<file path="config.mk">
export PLATFORM = asap7
export DESIGN_NAME = jk_cmd_driver_flat
export DESIGN_NICKNAME = d
export VERILOG_FILES = /design/src/rtl/jk_cmd_driver_if.sv /design/src/rtl/jk_cmd_driver.sv /design/src/flat_wrapper.sv
export SDC_FILE = /design/constraint.sdc
export NUM_CORES = 1
export LEC_CHECK = 0
export ABC_AREA = 1
export BUFFER_PORTS_ARGS = -buffer_cell BUFx2_ASAP7_75t_R
export CAP_MARGIN = 10
export CORE_ASPECT_RATIO = 0.7
export CORE_MARGIN = 2
export CORE_UTILIZATION = 45
export CORNER = TC
export CTS_CLUSTER_SIZE = 25
export DETAILED_ROUTE_END_ITERATION = 6
export PLACE_DENSITY_LB_ADDON = 0.3
export REMOVE_ABC_BUFFERS = 1
export SYNTH_ARGS = -nofsm -noshare
export SYNTH_HDL_FRONTEND = slang
export SYNTH_SLANG_ARGS = --single-unit
</file>
<file path="constraint.sdc">
# times in ps, capacitances in fF
create_clock -name clk -period 320 [get_ports clk]
set_clock_uncertainty 15 [all_clocks]
set_input_delay 48 -clock clk [delete_from_list [all_inputs] [get_ports clk]]
set_output_delay 48 -clock clk [all_outputs]
set_load 0.5 [all_outputs]
</file>
<file path="src/rtl/jk_cmd_driver_if.sv">
// Command/bank interface for jk_cmd_driver.
// The mismatch status bus exists only when JK_CMD_DRIVER_STATUS_EN is defined.
interface jk_cmd_driver_if #(
  parameter int N = 8
);
  logic         cmd_valid;
  logic         cmd_ready;
  logic [1:0]   cmd_op;
  logic [N-1:0] cmd_mask;
  logic [N-1:0] q_fb;
  logic [N-1:0] j;
  logic [N-1:0] k;
  logic         busy;
  logic         done;
  logic         err;
`ifdef JK_CMD_DRIVER_STATUS_EN
  logic [N-1:0] mismatch;

  modport master (
    output cmd_valid, cmd_op, cmd_mask, q_fb,
    input  cmd_ready, j, k, busy, done, err, mismatch
  );

  modport slave (
    input  cmd_valid, cmd_op, cmd_mask, q_fb,
    output cmd_ready, j, k, busy, done, err, mismatch
  );
`else
  modport master (
    output cmd_valid, cmd_op, cmd_mask, q_fb,
    input  cmd_ready, j, k, busy, done, err
  );

  modport slave (
    input  cmd_valid, cmd_op, cmd_mask, q_fb,
    output cmd_ready, j, k, busy, done, err
  );
`endif
endinterface

</file>
<file path="src/rtl/jk_cmd_driver.sv">
// Sequencer that pulses J/K on a JK flip-flop bank and checks the q feedback.
// Optional mismatch status output: define JK_CMD_DRIVER_STATUS_EN.
module jk_cmd_driver #(
  parameter int N       = 8,
  parameter int TIMEOUT = 15
) (
  input logic            clk,
  input logic            rst,
  jk_cmd_driver_if.slave bus
);

  localparam int CNT_W = (TIMEOUT > 1) ? $clog2(TIMEOUT) : 1;
  localparam logic [CNT_W-1:0] CNT_LAST = CNT_W'(TIMEOUT - 1);

  typedef enum logic [1:0] {
    IDLE  = 2'd0,
    DRIVE = 2'd1,
    CHECK = 2'd2
  } state_t;

  state_t           state_r;
  state_t           state_next_s;
  logic [N-1:0]     exp_r;
  logic [N-1:0]     j_r;
  logic [N-1:0]     k_r;
  logic [CNT_W-1:0] cnt_r;
  logic             done_r;
  logic             err_r;
  logic             cmd_ready_s;
  logic             busy_s;
  logic             match_s;
  logic             last_s;

  // Expected bank value after the command, relative to the snapshot qs.
  function automatic logic [N-1:0] calc_exp(input logic [1:0]   op,
                                             input logic [N-1:0] mask,
                                             input logic [N-1:0] qs);
    logic [N-1:0] r;
    r = qs;
    for (int i = 0; i < N; i++) begin
      if (mask[i]) begin
        case (op)
          2'b00:   r[i] = qs[i];
          2'b01:   r[i] = 1'b0;
          2'b10:   r[i] = 1'b1;
          2'b11:   r[i] = ~qs[i];
          default: r[i] = qs[i];
        endcase
      end else begin
        r[i] = qs[i];
      end
    end
    return r;
  endfunction

  assign match_s = (bus.q_fb == exp_r);
  assign last_s  = (cnt_r == CNT_LAST);

  // FSM state register.
  always_ff @(posedge clk or negedge rst) begin
    if (!rst) begin
      state_r <= IDLE;
    end else begin
      state_r <= state_next_s;
    end
  end

  // FSM next-state logic.
  always_comb begin
    state_next_s = state_r;
    case (state_r)
      IDLE: begin
        if (bus.cmd_valid) begin
          state_next_s = DRIVE;
        end else begin
          state_next_s = IDLE;
        end
      end
      DRIVE: state_next_s = CHECK;
      CHECK: begin
        if (match_s || last_s) begin
          state_next_s = IDLE;
        end else begin
          state_next_s = CHECK;
        end
      end
      default: state_next_s = IDLE;
    endcase
  end

  // FSM outputs decoded from the state register.
  always_comb begin
    cmd_ready_s = 1'b0;
    busy_s      = 1'b0;
    case (state_r)
      IDLE:    cmd_ready_s = 1'b1;
      DRIVE:   busy_s      = 1'b1;
      CHECK:   busy_s      = 1'b1;
      default: cmd_ready_s = 1'b0;
    endcase
  end

  // Command capture, J/K pulse, CHECK counter and completion pulses.
  always_ff @(posedge clk or negedge rst) begin
    if (!rst) begin
      exp_r  <= {N{1'b0}};
      j_r    <= {N{1'b0}};
      k_r    <= {N{1'b0}};
      cnt_r  <= {CNT_W{1'b0}};
      done_r <= 1'b0;
      err_r  <= 1'b0;
    end else begin
      done_r <= 1'b0;
      err_r  <= 1'b0;
      case (state_r)
        IDLE: begin
          if (bus.cmd_valid) begin
            exp_r <= calc_exp(bus.cmd_op, bus.cmd_mask, bus.q_fb);
            j_r   <= bus.cmd_mask & {N{bus.cmd_op[1]}};
            k_r   <= bus.cmd_mask & {N{bus.cmd_op[0]}};
          end
        end
        DRIVE: begin
          j_r   <= {N{1'b0}};
          k_r   <= {N{1'b0}};
          cnt_r <= {CNT_W{1'b0}};
        end
        CHECK: begin
          if (match_s) begin
            done_r <= 1'b1;
          end else if (last_s) begin
            err_r <= 1'b1;
          end else begin
            cnt_r <= cnt_r + {{(CNT_W-1){1'b0}}, 1'b1};
          end
        end
        default: begin
          j_r <= {N{1'b0}};
          k_r <= {N{1'b0}};
        end
      endcase
    end
  end

`ifdef JK_CMD_DRIVER_STATUS_EN
  logic [N-1:0] mismatch_r;

  // Bits still wrong at timeout; cleared when the next command is taken.
  always_ff @(posedge clk or negedge rst) begin
    if (!rst) begin
      mismatch_r <= {N{1'b0}};
    end else if (state_r == IDLE && bus.cmd_valid) begin
      mismatch_r <= {N{1'b0}};
    end else if (state_r == CHECK && !match_s && last_s) begin
      mismatch_r <= bus.q_fb ^ exp_r;
    end
  end

  assign bus.mismatch = mismatch_r;
`endif

  assign bus.cmd_ready = cmd_ready_s;
  assign bus.busy      = busy_s;
  assign bus.j         = j_r;
  assign bus.k         = k_r;
  assign bus.done      = done_r;
  assign bus.err       = err_r;

endmodule
</file>
<file path="src/flat_wrapper.sv">
// flat-port wrapper written by rule: the top's interface ports become plain ports
module jk_cmd_driver_flat 
#(
  parameter int N       = 8,
  parameter int TIMEOUT = 15
)
  (clk, rst, bus_cmd_valid, bus_cmd_op, bus_cmd_mask, bus_q_fb, bus_cmd_ready, bus_j, bus_k, bus_busy, bus_done, bus_err);
  jk_cmd_driver_if #(.N(N)) bus_i ();
  input logic clk;
  input logic rst;
  input wire logic [$bits(bus_i.cmd_valid)-1:0] bus_cmd_valid;
  input wire logic [$bits(bus_i.cmd_op)-1:0] bus_cmd_op;
  input wire logic [$bits(bus_i.cmd_mask)-1:0] bus_cmd_mask;
  input wire logic [$bits(bus_i.q_fb)-1:0] bus_q_fb;
  output wire logic [$bits(bus_i.cmd_ready)-1:0] bus_cmd_ready;
  output wire logic [$bits(bus_i.j)-1:0] bus_j;
  output wire logic [$bits(bus_i.k)-1:0] bus_k;
  output wire logic [$bits(bus_i.busy)-1:0] bus_busy;
  output wire logic [$bits(bus_i.done)-1:0] bus_done;
  output wire logic [$bits(bus_i.err)-1:0] bus_err;
  assign bus_i.cmd_valid = bus_cmd_valid;
  assign bus_i.cmd_op = bus_cmd_op;
  assign bus_i.cmd_mask = bus_cmd_mask;
  assign bus_i.q_fb = bus_q_fb;
  assign bus_cmd_ready = bus_i.cmd_ready;
  assign bus_j = bus_i.j;
  assign bus_k = bus_i.k;
  assign bus_busy = bus_i.busy;
  assign bus_done = bus_i.done;
  assign bus_err = bus_i.err;
  jk_cmd_driver #(.N(N), .TIMEOUT(TIMEOUT)) u_core (.clk(clk), .rst(rst), .bus(bus_i));
endmodule
</file>
# After elaboration in Yosys (flattened, before gate mapping)
# Index checks and enable logic that the tools add are counted.
dict set report word_totals {
  register_bits 32
  latchBits 0
  ramBits 0
  romBits 0
  in_bits 21
  n_memories 0
}
dict set report op_classes {
  n_addsub 1
  multipliers 0
  div 0
  n_lt_le_gt_ge 0
  eq_ne 10
  shifts 0
  mux 33
  n_bitwise 11
  n_reduce_logical 8
}
# operator n
set ops {}
lappend ops {{$pmux 1 s4} 8}
lappend ops {{$pmux 8 s2} 2}
lappend ops {{$and 8x8->8} 2}
lappend ops {{$mux 1} 16}
lappend ops {{$mux 8} 2}
lappend ops {{$not 1->1} 9}
lappend ops {{$eq 8x8->1} 1}
lappend ops {{$mux 4} 2}
lappend ops {{$pmux 4 s2} 1}
lappend ops {{$eq 2x2->1 const B} 3}
lappend ops {{$ne 2x2->1 const B} 3}
lappend ops {{$pmux 2 s3} 1}
lappend ops {{$add 4x1->4 const B} 1}
lappend ops {{$eq 2x1->1 const B} 2}
lappend ops {{$eq 4x4->1 const B} 1}
lappend ops {{$logic_not 2->1} 2}
lappend ops {{$reduce_and 2->1} 2}
lappend ops {{$reduce_and 3->1} 1}
lappend ops {{$mux 2} 1}
lappend ops {{$reduce_bool 2->1} 1}
lappend ops {{$reduce_or 2->1} 1}
lappend ops {{$logic_or 1x1->1} 1}

# Depth between registers and ports, before layout
# Gate-level depths: netlist of the first run.
dict set report logic_depth {
  ltp_word 4
  mapped_depth 8
}

# Least setup slack after synthesis of the first run
# Ideal clock, no wire load.
dict set report synth_path {
  kind {flip-flop to output port}
  startpoint {reg u_core.state_r[1]}
  endpoint {out bus_busy}
  arrival_ps 173.3
  t_required_ps 257.0
  slack_ps 83.7
  stages_incl_launch_ff 5
  path_cell_list {DFFASRHQNx1 > INVx1 > NOR2x1 > INVx1 > NAND2x1}
}
dict set report synth_via {
  elab_chain_cells 3
  word_cells_on_any_way 4
}
# element line_no
set synth_rtl {}
lappend synth_rtl {{start: declaration} jk_cmd_driver.sv:21} ;# state_t state_r;
lappend synth_rtl {{start signal: assignment} jk_cmd_driver.sv:64} ;# state_r <= state_next_s;
lappend synth_rtl {{$eq 2x1->1 or $eq 2x2->1 (tied branches)} jk_cmd_driver.sv:95} ;# case (state_r)
lappend synth_rtl {{$reduce_or 2->1 (no source line) *} n/a}
lappend synth_rtl {{$mux 1 *} jk_cmd_driver.sv:95}
lappend synth_rtl {{end: declaration} flat_wrapper.sv:18} ;# output wire logic [$bits(bus_i.busy)-1:0] bus_busy;
# Mark *: on every way between the ends. The rest lies on a longest branch, timed or not.

# Worst setup path in the final report of the first run
# Same ends and word-level chain as after synthesis.

==> results.tsv, run 1 <==
metric	value	unit
firstDrtPassIters	3	
core-area	57.34	sq um
portBuffers	40	
htreeDepth	2	
p_clk_frac	0.141	
fin_tns_setup	0	ps
remaining_drc_errors	0	
min_path_type	primary input to register	
setup_ws	21.32	ps
num_rows	23	
status	finished clean	
placed_area	32.57	sq um
endpoint_kind	primary output	
netlist_instances	188	
switching_share	0.4092	
die-area	139.9	sq um
synthSimpleGateAreaFrac	0.1998	
floorplan.die.height	10.52	um
fillCellCount	330	
maxSlewHeadroom	0.5461	
powerDensity	15000	mW/mm^2
finalHoldViolations	0	
grt_pass1_wl	850	um
setup_viol	0	
start_util	0.4760	
p_int	0.2954	mW
final-instance-count-excl-fill	309	
cts_tree	done	
ir_worst_vdd	5.394	mV
clk-insertion-delay-late	51	ps
clockBufferDepth	2	
layout.area.seq	12.13	sq um
p_leak	20.76	nW
vias	1894	
max_cap_viol_count	0	
crit_path_start_kind	register	
cts_setup_buffers	0	
fin_nets	283	
drt_iter0_drc	47	
diodes	0	
cp.required	257	ps
worstSetupPathType	register to primary output	
multi_input_area	12.86	sq um
drive_above_1_share	0.2814	
synth_seq_cells	32	
path_clk_slew	29	ps
die_width	13.31	um
grt_pass1_vias	1674	
cts_sinks	32	
synth_cell_types	25	
power.total	0.5000	mW
pwr-share-comb	0.482	
finalMaxSlewViolations	0	
pwr-share-seq	0.377	
ant_nets	0	
yosysSeqAreaShare	0.4444	
post-dp-hpwl	412.6	um
fin_crit	298.7	ps
io_pins	41	
place_ws	67.64	ps
fmax	3.348	GHz
gr-total-overflow	0	
yosysWarnings	1	
grt_max_degree	33	
avgViaCountPerCell	6.129	
routed_wl	544	um
routabilityCongestion	0.5283	
yosys.area_share.xor_xnor	0.09829	
syn_area_per_cell	0.1452	sq um
crit_arrival	236	ps
synth_comb_area_leader	simple AND/OR/NAND/NOR gates	
root_buffer	BUFx2	
synth-adder-area-share	0	
area_growth_syn_to_layout	22.11	%
cp_max_fo	5	
worst_pin_slew	145.2	ps
dpl.cell_count	300	
cts_made_buffers	5	
finalCritPeriodShare	0.9334	
synth_compound_area_frac	0.1731	
rsz0062_at_grt	no	
final_area	33.33	sq um
post_drt_wl_per_cell	1.761	um
grt_use_total	0.04793	
p_switching	0.2046	mW
synth_area	27.29	sq um
## cells in the mapped netlist
master	instances	area share
AND2x2	2	0.0064
AND3x1	9	0.029
AND3x2	2	0.0075
AO21x1	9	0.029
AO32x1	16	0.068
AOI21x1	4	0.017
BUFx2	5	0.013
BUFx3	1	0.0032
BUFx4f	1	0.0043
DFFASRHQNx1	32	0.44
INVx1	28	0.045
INVx2	5	0.011
INVx4	2	0.0064
NAND2x1	22	0.071
NAND2x2	1	0.0053
NAND3x1	3	0.018
NOR2x1	12	0.038
NOR2x2	3	0.016
NOR3x1	1	0.0059
OAI21x1	5	0.021
OAI22x1	7	0.037
OR3x1	1	0.0032
TIEHIx1	1	0.0016
XNOR2x1	8	0.051
XOR2x2	8	0.047
## area by class of cell
cell class              count  area share
clock buffers               8     0.02056
inverters                  35     0.05074
multi-input cells         113      0.3858
flip-flops and latches     32      0.3640
well taps                  46     0.04024
tie cells                  32     0.04199
repair buffers             43     0.09668
## cell usage in the layout, fill, tap and decap left out
cell type / instances
BUFx2: 48
DFFASRHQNx1: 32
TIEHIx1: 32
INVx1: 28
NAND2x1: 22
AO32x1: 16
NOR2x1: 12
AND3x1: 9
AO21x1: 9
XOR2x2: 8
XNOR2x1: 8
OAI22x1: 7
INVx2: 5
OAI21x1: 5
AOI21x1: 4
NOR2x2: 3
NAND3x1: 3
INVx4: 2
AND2x2: 2
AND3x2: 2
NAND2x2: 1
NOR3x1: 1
OR3x1: 1
BUFx8: 1
BUFx3: 1
BUFx6f: 1
## timing repair
action	CTS	global route
hold endpoints to repair	0	2
hold buffers	0	1
resized for setup	0	0
## flip-flops by register name, summed over array words and instances, names as in the netlist
register	flops
u_core.bus.j	8
u_core.bus.k	8
u_core.exp_r	8
u_core.cnt_r	4
u_core.state_r	2
u_core.bus.done	1
u_core.bus.err	1
## path summary, 6_finish.rpt
| kind | startpoint | endpoint | slack [ps] | cells past startpoint |
|---|---|---|---|---|
| worst max-delay path | u_core.state_r[1]$_DFF_PN0_ | bus_busy | 21 | 5 |
| worst min-delay path | bus_cmd_mask[0] | u_core.bus.j[0]$_DFFE_PN0P_ | 8 | 2 |
| worst max register to register | u_core.state_r[1]$_DFF_PN0_ | u_core.exp_r[0]$_DFFE_PN0P_ | 65 | 4 |
| worst min register to register | u_core.exp_r[0]$_DFFE_PN0P_ | u_core.exp_r[0]$_DFFE_PN0P_ | 50 | 1 |
| max in group asynchronous | rst | u_core.bus.j[3]$_DFFE_PN0P_ | 239 | 2 |
| min in group asynchronous | rst | u_core.bus.j[1]$_DFFE_PN0P_ | 17 | 2 |
## metal layers
layer,vias up,global-route usage,wire [um]
M7,-,0,0
M3,125,0.08043,232
M4,25,0.02558,65
M2,1024,0.1155,231
M6,0,0,0
M5,0,0.01464,14
M1,720,-,-
## cell families after synthesis
logic type             after synthesis
AND/OR/NAND/NOR                     56
buffers and inverters               42
AO/OA/AOI/OAI                       41
flip-flops                          32
XOR/XNOR                            16
other                                1
## worst max-delay path, cell delays in order, from the launching register on
cell and delay [ps]:
DFFASRHQNx1 85, INVx1 20, NOR2x1 26, INVx1 23, NAND2x1 11, BUFx2 19
## power groups by stage
stage	Clock (mW)	Sequential, mW	Combinational [mW]
floorplan	0	0.188	0.184
global placement	0	0.191	0.239
detailed placement	0	0.192	0.242
CTS	0.0721	0.189	0.243
global route	0.0760	0.191	0.254
finish	0.0705	0.189	0.241
## per-stage QoR
stage               hold slack (ps)    util
floorplan                     11.84       -
global placement              51.83  0.5680
detailed placement            52.00  0.5680
CTS                           5.123  0.5800
global route                  3.422  0.5812
finish                        7.979  0.5812
No activity file was read; power rests on OpenSTA's default activity.
==> inputs of run 2 (changes only) <==
RECOVER_POWER = 100   (was not set)
==> results.tsv, run 2 (synthesis gave the netlist of run 1 again) <==
metric	value	unit	change
setup_viol	0		unchanged
fmax	3.420	GHz	+2.1%
p_clk_frac	0.143		+0.002
core-area	57.34	sq um	unchanged
post-dp-hpwl	412.6	um	unchanged
die_width	13.31	um	unchanged
cp_max_fo	5		unchanged
switching_share	0.4085		-0.0006444
remaining_drc_errors	0		unchanged
htreeDepth	2		unchanged
p_leak	20.45	nW	-1.5%
post_drt_wl_per_cell	1.751	um	-0.55%
min_path_type	primary input to register		
portBuffers	40		unchanged
setup_ws	27.59	ps	+6.266 ps
diodes	0		unchanged
grt_max_degree	33		unchanged
fin_nets	283		unchanged
grt_pass1_wl	850	um	unchanged
p_switching	0.2018	mW	-1.3%
crit_arrival	229	ps	-6 ps
maxSlewHeadroom	0.5498		+0.003732
power.total	0.4941	mW	-1.2%
placed_area	32.57	sq um	unchanged
worstSetupPathType	register to primary output		
dpl.cell_count	300		unchanged
powerDensity	14920	mW/mm^2	-0.58%
mostFrequentLayoutCell	BUFx2		
final-instance-count-excl-fill	309		unchanged
cts_sinks	32		unchanged
io_pins	41		unchanged
ant_nets	0		unchanged
vias	1890		-0.21%
worst_pin_slew	144.0	ps	-1.194 ps
routed_wl	541	um	-0.55%
p_int	0.2922	mW	-1.1%
clk-insertion-delay-late	51	ps	about the same
drive_above_1_share	0.2700		-0.01141
area_growth_syn_to_layout	21.37	%	
rsz0062_at_grt	no		
ff2ff_path_depth	3		-1
cts_made_buffers	5		unchanged
cts_tree	done		
finalHoldViolations	0		unchanged
fillCellCount	329		-0.30%
finalCritPeriodShare	0.9138		-0.01958
fin_util	0.5777		-0.003560
endpoint_kind	primary output		
pwr-share-comb	0.477		-0.005
fin_crit	292.4	ps	-6.266 ps
clockBufferDepth	2		unchanged
layout.area.seq	12.13	sq um	unchanged
status	finished clean		
hold_slack	8.172	ps	+0.1931 ps
multi_input_area	12.74	sq um	-0.91%
die-area	139.9	sq um	unchanged
cp.required	257	ps	about the same
grt_pass1_vias	1674		unchanged
floorplan.die.height	10.52	um	unchanged
fin_tns_setup	0	ps	unchanged
routabilityCongestion	0.5283		unchanged
place_ws	67.64	ps	unchanged
path_clk_slew	29	ps	about the same
avgViaCountPerCell	6.117		-0.21%
start_util	0.4760		unchanged
firstDrtPassIters	2		-1
gr-total-overflow	0		unchanged
num_rows	23		unchanged
mostFrequentLayoutCells	BUFx2, DFFASRHQNx1, TIEHIx1, INVx1, NAND2x1		
final_area	33.13	sq um	-0.61%
grt_use_total	0.04793		unchanged
drt_iter0_drc	54		+15%
pwr-share-seq	0.380		+0.003
finalMaxSlewViolations	0		unchanged
root_buffer	BUFx2		
ir_worst_vdd	5.298	mV	-1.8%
hold_depth	2		unchanged
max_cap_viol_count	0		unchanged
crit_path_start_kind	register		
## run 2: cell types whose count changed in the layout (fill, tap and decap cells not counted)
cell,previous run,this run
INVx2,5,4
BUFx2,48,49
NOR2x1,12,14
BUFx6f,1,0
NOR2x2,3,1
INVx1,28,29
## run 2: final timing paths
| path | endpoint | start | slack, ps |
|---|---|---|---|
| max reg2reg | u_core.bus.k[6]$_DFFE_PN0P_ | u_core.state_r[0]$_DFF_PN0_ | 49 |
| min | u_core.bus.j[0]$_DFFE_PN0P_ | bus_cmd_mask[0] | 8 |
| max in group asynchronous | u_core.bus.k[5]$_DFFE_PN0P_ | rst | 239 |
| max | bus_busy | u_core.state_r[1]$_DFF_PN0_ | 28 |
| min in group asynchronous | u_core.bus.j[1]$_DFFE_PN0P_ | rst | 16 |
| min reg2reg | u_core.exp_r[0]$_DFFE_PN0P_ | u_core.exp_r[0]$_DFFE_PN0P_ | 50 |
## run 2: layout make-up
cell class,instances,share of cell area
timing repair buffer,43,0.09507
tap,46,0.04049
inverter,35,0.05062
clock buffer,8,0.02069
sequential,32,0.3662
multi-input combinational,113,0.3847
tie,32,0.04225
## run 2: per-layer routing
metal | GRT usage | routed length [um] | vias to the layer above
M1 | - | - | 720
M2 | 0.1155 | 233 | 1031
M3 | 0.08043 | 228 | 114
M4 | 0.02558 | 63 | 25
M5 | 0.01464 | 15 | 0
M6 | 0 | 0 | 0
M7 | 0 | 0 | -
## run 2: timing repair
item                                   in CTS  in global routing
setup buffers                               0                  0
hold buffers                                0                  1
gates resized for setup                     0                  0
endpoints found under the hold margin       0                  2
## run 2: power groups by stage
stage / Clock (mW) / Combinational, mW / Sequential (mW)
after floorplan: 0 / 0.184 / 0.188
after global placement: 0 / 0.239 / 0.191
after detailed placement: 0 / 0.242 / 0.192
after CTS: 0.0721 / 0.243 / 0.189
after global routing: 0.0760 / 0.249 / 0.191
final: 0.0705 / 0.236 / 0.188
## run 2: worst max-delay path, cell delays in order (launching register included)
cell and delay [ps]:
DFFASRHQNx1 80, INVx1 19, NOR2x1 26, INVx1 23
NAND2x1 11, BUFx2 19
